==> src/rtl/cdb_arbiter_pkg.sv <==
// Shared types and default sizes for the complete stage and its consumers.
// Packet layouts match the bus seen by the RS, ROB and map table.
package cdb_arbiter_pkg;

    localparam int CDB_NUM_FU = 4;
    localparam int CDB_DEPTH  = 2;
    localparam int CDB_TAG_W  = 5;
    localparam int CDB_DATA_W = 32;

    typedef struct packed {
        logic                  valid;
        logic [CDB_TAG_W-1:0]  tag;
        logic [CDB_DATA_W-1:0] value;
        logic                  take_branch;
    } cdb_packet_t;

    typedef struct packed {
        logic                  valid;
        logic [CDB_TAG_W-1:0]  tag;
        logic [CDB_DATA_W-1:0] value;
        logic                  take_branch;
    } fu_result_packet_t;

    // Pointer width for a power-of-two ring of n slots, never zero.
    function automatic int ptr_w(input int n);
        return (n > 1) ? $clog2(n) : 1;
    endfunction

endpackage

==> src/rtl/cdb_fifo.sv <==
// Per-unit result buffer: power-of-two ring with occupancy count.
// Flush empties it in one edge; stored payloads are left as garbage.
module cdb_fifo
    import cdb_arbiter_pkg::*;
#(
    parameter int DEPTH = CDB_DEPTH,
    parameter int WIDTH = CDB_TAG_W + CDB_DATA_W + 1,
    parameter int CNT_W = $clog2(DEPTH + 1)
) (
    input  logic             clock,
    input  logic             reset,
    input  logic             flush,
    input  logic             push,
    input  logic [WIDTH-1:0] push_data,
    input  logic             pop,
    output logic [WIDTH-1:0] head_data,
    output logic [CNT_W-1:0] count
);

    localparam int PTR_W = ptr_w(DEPTH);

    logic [WIDTH-1:0] mem [DEPTH];
    logic [PTR_W-1:0] head;
    logic [PTR_W-1:0] tail;
    logic             do_push;
    logic             do_pop;

    // A full buffer refuses a push even when it is popped this cycle.
    assign do_push = push && (count < CNT_W'(DEPTH));
    assign do_pop  = pop && (count != '0);

    always_ff @(posedge clock) begin
        if (reset || flush) begin
            head  <= '0;
            tail  <= '0;
            count <= '0;
        end else begin
            if (do_push) begin
                tail <= tail + PTR_W'(1);
            end
            if (do_pop) begin
                head <= head + PTR_W'(1);
            end
            unique case ({do_push, do_pop})
                2'b10:   count <= count + CNT_W'(1);
                2'b01:   count <= count - CNT_W'(1);
                default: count <= count;
            endcase
        end
    end

    always_ff @(posedge clock) begin
        if (do_push) begin
            mem[tail] <= push_data;
        end
    end

    assign head_data = mem[head];

endmodule

==> src/rtl/cdb_arbiter.sv <==
// Complete stage: buffers FU results and broadcasts one per cycle on the
// common data bus under round-robin priority, with squash flush.
module cdb_arbiter
    import cdb_arbiter_pkg::*;
#(
    parameter int NUM_FU = CDB_NUM_FU,
    parameter int DEPTH  = CDB_DEPTH,
    parameter int TAG_W  = CDB_TAG_W,
    parameter int DATA_W = CDB_DATA_W
) (
    input  logic                     clock,
    input  logic                     reset,
    input  logic                     squash,
    input  logic [NUM_FU-1:0]        fu_valid,
    input  logic [NUM_FU*TAG_W-1:0]  fu_tag,
    input  logic [NUM_FU*DATA_W-1:0] fu_value,
    input  logic [NUM_FU-1:0]        fu_take_branch,
    output logic [NUM_FU-1:0]        fu_ready,
    output logic                     cdb_valid,
    output logic [TAG_W-1:0]         cdb_tag,
    output logic [DATA_W-1:0]        cdb_value,
    output logic                     cdb_take_branch,
    output logic                     is_stall
);

    localparam int PTR_W = ptr_w(NUM_FU);
    localparam int CNT_W = $clog2(DEPTH + 1);

    typedef struct packed {
        logic [TAG_W-1:0]  tag;
        logic [DATA_W-1:0] value;
        logic              take_branch;
    } entry_t;

    localparam int ENTRY_W = $bits(entry_t);

    entry_t           head [NUM_FU];
    logic [CNT_W-1:0] count [NUM_FU];
    logic [NUM_FU-1:0] push;
    logic [NUM_FU-1:0] pop;
    logic [NUM_FU-1:0] req;
    logic [PTR_W-1:0]  rr_ptr;
    logic [PTR_W-1:0]  grant_idx;
    logic [PTR_W-1:0]  scan_idx;
    logic              grant_found;

    for (genvar i = 0; i < NUM_FU; i++) begin : g_fu
        assign fu_ready[i] = count[i] < CNT_W'(DEPTH);
        assign req[i]      = count[i] != '0;
        assign push[i]     = fu_valid[i] && fu_ready[i];
        assign pop[i]      = grant_found && (grant_idx == PTR_W'(i));

        cdb_fifo #(
            .DEPTH (DEPTH),
            .WIDTH (ENTRY_W)
        ) u_fifo (
            .clock     (clock),
            .reset     (reset),
            .flush     (squash),
            .push      (push[i]),
            .push_data ({fu_tag[i*TAG_W +: TAG_W],
                         fu_value[i*DATA_W +: DATA_W],
                         fu_take_branch[i]}),
            .pop       (pop[i]),
            .head_data (head[i]),
            .count     (count[i])
        );
    end

    // Scan starts at rr_ptr; the ring width wraps because NUM_FU is 2^n.
    always_comb begin
        grant_found = 1'b0;
        grant_idx   = rr_ptr;
        scan_idx    = rr_ptr;
        for (int k = 0; k < NUM_FU; k++) begin
            scan_idx = rr_ptr + PTR_W'(k);
            if (!grant_found && req[scan_idx]) begin
                grant_found = 1'b1;
                grant_idx   = scan_idx;
            end
        end
    end

    // Squash kills the bus and buffers but keeps the fairness pointer.
    always_ff @(posedge clock) begin
        if (reset) begin
            rr_ptr          <= '0;
            cdb_valid       <= 1'b0;
            cdb_tag         <= '0;
            cdb_value       <= '0;
            cdb_take_branch <= 1'b0;
        end else if (squash) begin
            cdb_valid <= 1'b0;
        end else begin
            cdb_valid <= grant_found;
            if (grant_found) begin
                cdb_tag         <= head[grant_idx].tag;
                cdb_value       <= head[grant_idx].value;
                cdb_take_branch <= head[grant_idx].take_branch;
                rr_ptr          <= grant_idx + PTR_W'(1);
            end
        end
    end

    assign is_stall = ~&fu_ready;

    no_push_when_full: assert property (
        @(posedge clock) disable iff (reset || squash)
        !(|(fu_valid & ~fu_ready))
    );

endmodule

==> config.mk <==
export PLATFORM = asap7
export DESIGN_NAME = cdb_arbiter
export DESIGN_NICKNAME = d
export VERILOG_FILES = /design/src/rtl/cdb_arbiter_pkg.sv /design/src/rtl/cdb_fifo.sv /design/src/rtl/cdb_arbiter.sv
export SDC_FILE = /design/constraint.sdc
export NUM_CORES = 1
export LEC_CHECK = 0
export BUFFER_PORTS_ARGS = -buffer_cell BUFx2_ASAP7_75t_R
export CELL_PAD_IN_SITES_DETAIL_PLACEMENT = 0
export CELL_PAD_IN_SITES_GLOBAL_PLACEMENT = 1
export CORE_ASPECT_RATIO = 1.1
export CORE_MARGIN = 1
export CORE_UTILIZATION = 45
export CORNER = BC
export DETAILED_ROUTE_END_ITERATION = 16
export HOLD_SLACK_MARGIN = 5.0
export PLACE_DENSITY_LB_ADDON = 0.1
export SLEW_MARGIN = 20
export SYNTH_ARGS = -nofsm -noshare
export SYNTH_HDL_FRONTEND = slang
export SYNTH_SLANG_ARGS = --single-unit
==> constraint.sdc <==
# times in ps, capacitances in fF
create_clock -name clock -period 360 [get_ports clock]
set_input_delay 36 -clock clock [delete_from_list [all_inputs] [get_ports clock]]
set_output_delay 36 -clock clock [all_outputs]
set_load 1 [all_outputs]
==> metrics.md, run 1 <==
| Metric | Value |
|---|---|
| Initial DRC Count | 415 |
| Syn-to-layout area delta | 27.74% |
| CP Class | reg2reg |
| Post-DP Area | 250.2 µm² |
| Fin crit period | 292.7 ps |
| DRT Pass-1 Iters | 5 |
| Root buffer cell | BUFx8 |
| Leak | 182.6 nW |
| Setup Fix Bufs, Post-CTS | 0 |
| CTS resizes | 0 |
| WP data required | 419 ps |
| Std cell rows | 89 |
| Port Buffer Count | 202 |
| FMAX | 3416 MHz |
| Top FF cell, synth | DFFHQNx1 |
| Net Count, Synth | 1957 |
| RSZ-0062 raised after global routing | no |
| Clock Sink Count | 365 |
| PwrDens | 15210 nW/µm² |
| Asr flop ratio synth | 0% |
| CTS tree | done |
| Die width | 23.92 µm |
| Gpl congestion | 0.5563 |
| Total CTS buffers | 20 |
| Dpl ws | 66.15 ps |
| Sequential-to-total area share from yosys stat | 44.76% |
| Total I/O pin count | 203 |
| Syn Inst Count | 1798 |
| Post-route clock period utilization | 81.31% |
| Most frequent cell after synthesis | AO21x1 |
| Pin count of the biggest net entering global routing | 78 |
| Antenna cells | 0 |
| Endpoints failing hold | 0 |
| Fin util | 57.80% |
| Final #Nets | 2683 |
| Setup slack after layout | 67.29 ps |
| Core area | 525.5 µm² |
| Final hold slack | 6.329 ps |
| Largest cells by area after synthesis | DFFHQNx1 45%, AO21x1 17%, NOR2x1 12% |
| CP Capture Type | register |
| Clock skew | 7.326 ps |
| Syn Area/Cell | 0.1323 µm² |
| Worst-Skew Late Latency | 70 ps |
| Mapped cell area | 237.8 µm² |
| Worst-margin pin slew | 168.6 ps |
| Synth top cells by count | 468 x AO21x1, 365 x DFFHQNx1, 315 x NOR2x1 |
| Share of layout cells above drive strength 1 | 47.89% |
| Drc violations | 0 |
| WP data arrival | 352 ps |
| Synth Register Bits | 365 |
| Post-Route WL | 5.581 mm |
| Setup TNS | 0 ps |
| GRT Total Usage | 10.31% |
| Vias in the first global route | 16.47k |
| CTS H-tree lvls | 1 |
| Vias/cell | 6.736 |
| Critical path fanouts, max | 34 |
| Routed Antenna Nets | 0 |
| Max Slew Vio Count | 0 |
| Area leader, netlist | DFFHQNx1 |
| Hold Crit Class | in2reg |
| DR vias | 18.29k |
| Congestion Overflow GR | 0 |
| First-pass GRT wire length | 8.408 mm |
| Worst vdd rail ir drop | 8.235 mV |
| Yosys Warn Count | 1 |
| Die H | 26.11 µm |
| Longest Clk Path Bufs | 3 |
| Status | finished clean |
| Final HPWL DP | 3.618 mm |
| Drt wl/cell | 2.056 µm |
| Slew margin rel. | 47.30% |
| Final instance area | 303.8 µm² |
| Post-synthesis cell type count | 32 |
| Final Setup Violations | 0 |
| Top cell type's share of synthesized area | 44.76% |
| Max Cap Violations | 0 |
| Initial Util | 45.25% |
| Worst setup SP type | register |
| Clock transition at the registers of the reported paths | 13 ps |
| Total die area | 624.5 µm² |
[sequential cells by signal, summed over array words and instances (netlist names), named ones only]
signal and cells:
cdb_tag 5, cdb_valid 1, cdb_value 32, g_fu.u_fifo.mem 304, g_fu.u_fifo.tail 4, g_fu.u_fifo.head 4
rr_ptr 2, g_fu.u_fifo.count 8, cdb_take_branch 1
[metal layers]
layer | track usage (%) | vias to the layer above | wire, µm
M1 | - | 7536 | -
M2 | 27.42 | 9832 | 2540
M3 | 19.00 | 769 | 2494
M4 | 2.099 | 150 | 389
M5 | 2.107 | 0 | 156
M6 | 0 | 0 | 0
M7 | 0 | - | 0
[through the flow]
stage | total power [mW] | cells
after floorplan | 3.055 | 1798
final | 4.619 | 2715
after global routing | 4.744 | 2715
after CTS | 4.554 | 2522
after detailed placement | 3.206 | 2066
after global placement | 3.199 | 2066
[cell type report]
| class | instances | area [µm²] |
|---|---|---|
| multi-input combinational | 1238 | 118.6 |
| tap | 178 | 5.190 |
| fill | 2879 | 221.8 |
| clock inverter | 3 | 0.2479 |
| inverter | 55 | 2.406 |
| clock buffer | 32 | 8.529 |
| timing repair buffer | 844 | 62.40 |
| sequential | 365 | 106.4 |
[what timing repair did]
action                                  in CTS  in global routing
endpoints found under the setup margin       0                  0
hold buffers                               421                193
hold endpoints to repair                   332                127
[path summary, 6_finish.rpt]
kind                                 from  cells after the start  slack, ps                   endpoint
hold reg to reg                cdb_tag[1]                      1         43                 cdb_tag[1]
hold / removal               fu_value[75]                      4          6  g_fu[2].u_fifo.mem[0][12]
setup reg to reg  g_fu[3].u_fifo.count[1]                      6         67    g_fu[0].u_fifo.count[0]
setup / recovery  g_fu[3].u_fifo.count[1]                      6         67    g_fu[0].u_fifo.count[0]
[logic make-up (layout without fill, tap and decap cells)]
group	Yosys count	count (layout)	synth area share [%]
buffers and inverters	195	934	5.487
xor gates and xnor gates	4	4	0.2698
AOI/OAI and AO/OA	671	671	28.66
DFF	365	365	44.76
and+or+nand+nor	563	563	20.83
[placed cells by master, fill, tap and decap left out, drive strengths merged, types with 2 or more instances in the layout]
cell type and count:
OR2 35, OR4 3, DFFHQN 365, OAI21 4, AND2 167, AOI221 32
OA22 32, OA21 51, OR3 9, XOR2 2, AO221 8, AO21 469
XNOR2 2, INV 58, NOR2 316, NAND2 13, AND3 13, OAI22 6
BUF 876, OA211 36, AOI21 29, AND4 7
[worst max-delay path, stage by stage, from the launching register on]
cell,delay (ps)
DFFHQNx1,66
AND4x2,45
AND4x1,29
NOR2x2,38
NAND2x1,53
OR4x1,23
AND4x1,22
[where the power goes]
part / internal (mW) / total, mW / switching (mW) / leakage, nW
Combinational: 0.764 / 1.26 / 0.498 / 117
Clock: 0.666 / 1.22 / 0.552 / 8.58
Sequential: 1.94 / 2.14 / 0.195 / 57.0
Total: 3.37 / 4.62 / 1.24 / 183
(Power assumes the default switching activity.)
==> run 2, diff against run 1 <==
- clock period: 360 -> 286 ps (I/O delays scaled with it)
==> run 2 against run 1 <==
Sequential cell count unchanged; routed wire length increased by 2.0%; core utilization increased by 1.3 points; sequential power increased by 26%; design area increased by 2.2%; global-route usage about the same; critical path depth increased by 1; critical path type unchanged.
==> metrics.md, run 2 (synthesis gave the netlist of run 1 again) <==
| Metric | Value |
|---|---|
| Status | finished clean |
| Leak | 187.8 nW |
| Commonest non-fill, non-tap cell in the layout | BUFx2 |
| FMAX | 3815 MHz |
| Syn-to-layout area delta | 30.58% |
| WP data required | 337 ps |
| Congestion Overflow GR | 0 |
| CP Class | reg2reg |
| Drc violations | 0 |
| First-pass GRT wire length | 8.404 mm |
| CTS H-tree lvls | 1 |
| Port Buffer Count | 202 |
| Initial Util | 45.25% |
| Core area | 525.5 µm² |
| Hold Crit Class | in2reg |
| Drt wl/cell | 2.034 µm |
| Total die area | 624.5 µm² |
| CTS resizes | 0 |
| Share of layout cells above drive strength 1 | 49.58% |
| Setup Fix Bufs, Post-CTS | 0 |
| Commonest non-fill, non-tap cells in the layout | 881 x BUFx2, 468 x AO21x1, 365 x DFFHQNx1, 312 x NOR2x1, 166 x AND2x2 |
| Max Slew Vio Count | 0 |
| Gpl congestion | 0.5595 |
| Final Setup Violations | 0 |
| Clock transition at the registers of the reported paths | 15 ps |
| Worst setup SP type | register |
| Die H | 26.11 µm |
| Longest Clk Path Bufs | 3 |
| Std cell rows | 89 |
| M3 track demand over resource | 19.01% |
| M4 Use GR | 2.105% |
| PwrDens | 18730 nW/µm² |
| Antenna cells | 0 |
| Max FFs per register | 304 |
| Worst-margin pin slew | 139.3 ps |
| Clock Sink Count | 365 |
| CTS tree | done |
| Clock skew | 7.236 ps |
| Max Cap Violations | 0 |
| Global-route M2 utilization | 27.74% |
| Fin util | 59.08% |
| Vias in the first global route | 16.25k |
| Worst vdd rail ir drop | 12.13 mV |
| Endpoints failing hold | 0 |
| Setup TNS | 0 ps |
| Final HPWL DP | 3.789 mm |
| Most flops, register | g_fu.u_fifo.mem |
| Root buffer cell | BUFx8 |
| DR vias | 18.69k |
| Post-Route WL | 5.694 mm |
| RSZ-0062 raised after global routing | no |
| Total CTS buffers | 20 |
| Worst-Skew Late Latency | 69 ps |
| Grt peak-use layer | M2 |
| Post-route clock period utilization | 91.64% |
| Vias/cell | 6.676 |
| Hold_buf cts | 425 |
| Fin crit period | 262.1 ps |
| CP Capture Type | register |
| GRT Total Usage | 10.32% |
| DRT Pass-1 Iters | 4 |
| Critical path fanouts, max | 19 |
| Die width | 23.92 µm |
| Initial DRC Count | 355 |
| Pin count of the biggest net entering global routing | 47 |
| Largest registers | g_fu.u_fifo.mem: 304 flops, cdb_value: 32 flops, g_fu.u_fifo.count: 8 flops |
| Total I/O pin count | 203 |
| Slew margin rel. | 56.48% |
| Final #Nets | 2768 |
| Routed Antenna Nets | 0 |
| WP data arrival | 313 ps |
run 2: cell types whose count changed in the layout (fill, tap and decap cells not counted):
cell    before  now
BUFx12       3    2
BUFx2      817  881
BUFx3       20   35
BUFx4f       5    3
BUFx6f       8   15
INVx5        1    2
INVx6        0    1
run 2: cell type report:
class | instances | area, µm²
fillers | 2893 | 215.0
multi-input cells | 1238 | 118.6
flip-flops and latches | 365 | 106.4
repair buffers | 929 | 69.33
clock buffers | 30 | 8.136
well taps | 178 | 5.190
inverters | 55 | 2.406
clock inverters | 5 | 0.4666
run 2: per-layer routing:
| layer | vias up | share of wire, % | wire (µm) |
|---|---|---|---|
| M4 | 137 | 6.9 | 395 |
| M6 | 0 | 0 | 0 |
| M5 | 0 | 2.4 | 137 |
| M2 | 10095 | 46 | 2597 |
| M1 | 7706 | - | - |
| M7 | - | 0 | 0 |
| M3 | 756 | 45 | 2564 |
run 2: per-stage QoR:
step	setup WS [ps]	instance area [µm²]	cells	hold WS [ps]	total power, mW
final	23.90	310.5	2800	8.033	5.817
after CTS	23.86	292.1	2548	-28.92	5.713
after detailed placement	28.71	252.6	2088	42.23	4.049
after floorplan	60.88	237.8	1798	32.18	3.846
after global routing	18.52	310.5	2800	5.515	5.972
after global placement	30.46	252.6	2088	42.42	4.040
run 2: power breakdown:
group	leakage [nW]	total [mW]	internal, mW	switching, mW
logic	122	1.62	0.980	0.638
registers	57.0	2.69	2.45	0.246
clock network	8.40	1.50	0.809	0.696
total	188	5.82	4.24	1.58
run 2: path summary, 6_finish.rpt:
check                                                  to                    start  slack [ps]  cells past startpoint
worst max-delay path                        cdb_value[16]  g_fu[3].u_fifo.count[0]          24                      7
worst min-delay path            g_fu[0].u_fifo.mem[0][33]                fu_tag[0]           8                      5
worst max register to register              cdb_value[16]  g_fu[3].u_fifo.count[0]          24                      7
worst min register to register              cdb_value[14]            cdb_value[14]          43                      1
run 2: worst max-delay path: stages (launching register included):
cell and delay (ps):
DFFHQNx1 62, AND4x2 42, AND4x1 29, NOR2x2 24, BUFx6f 25, OR2x2 19, OA211x2 25, AOI221x1 11
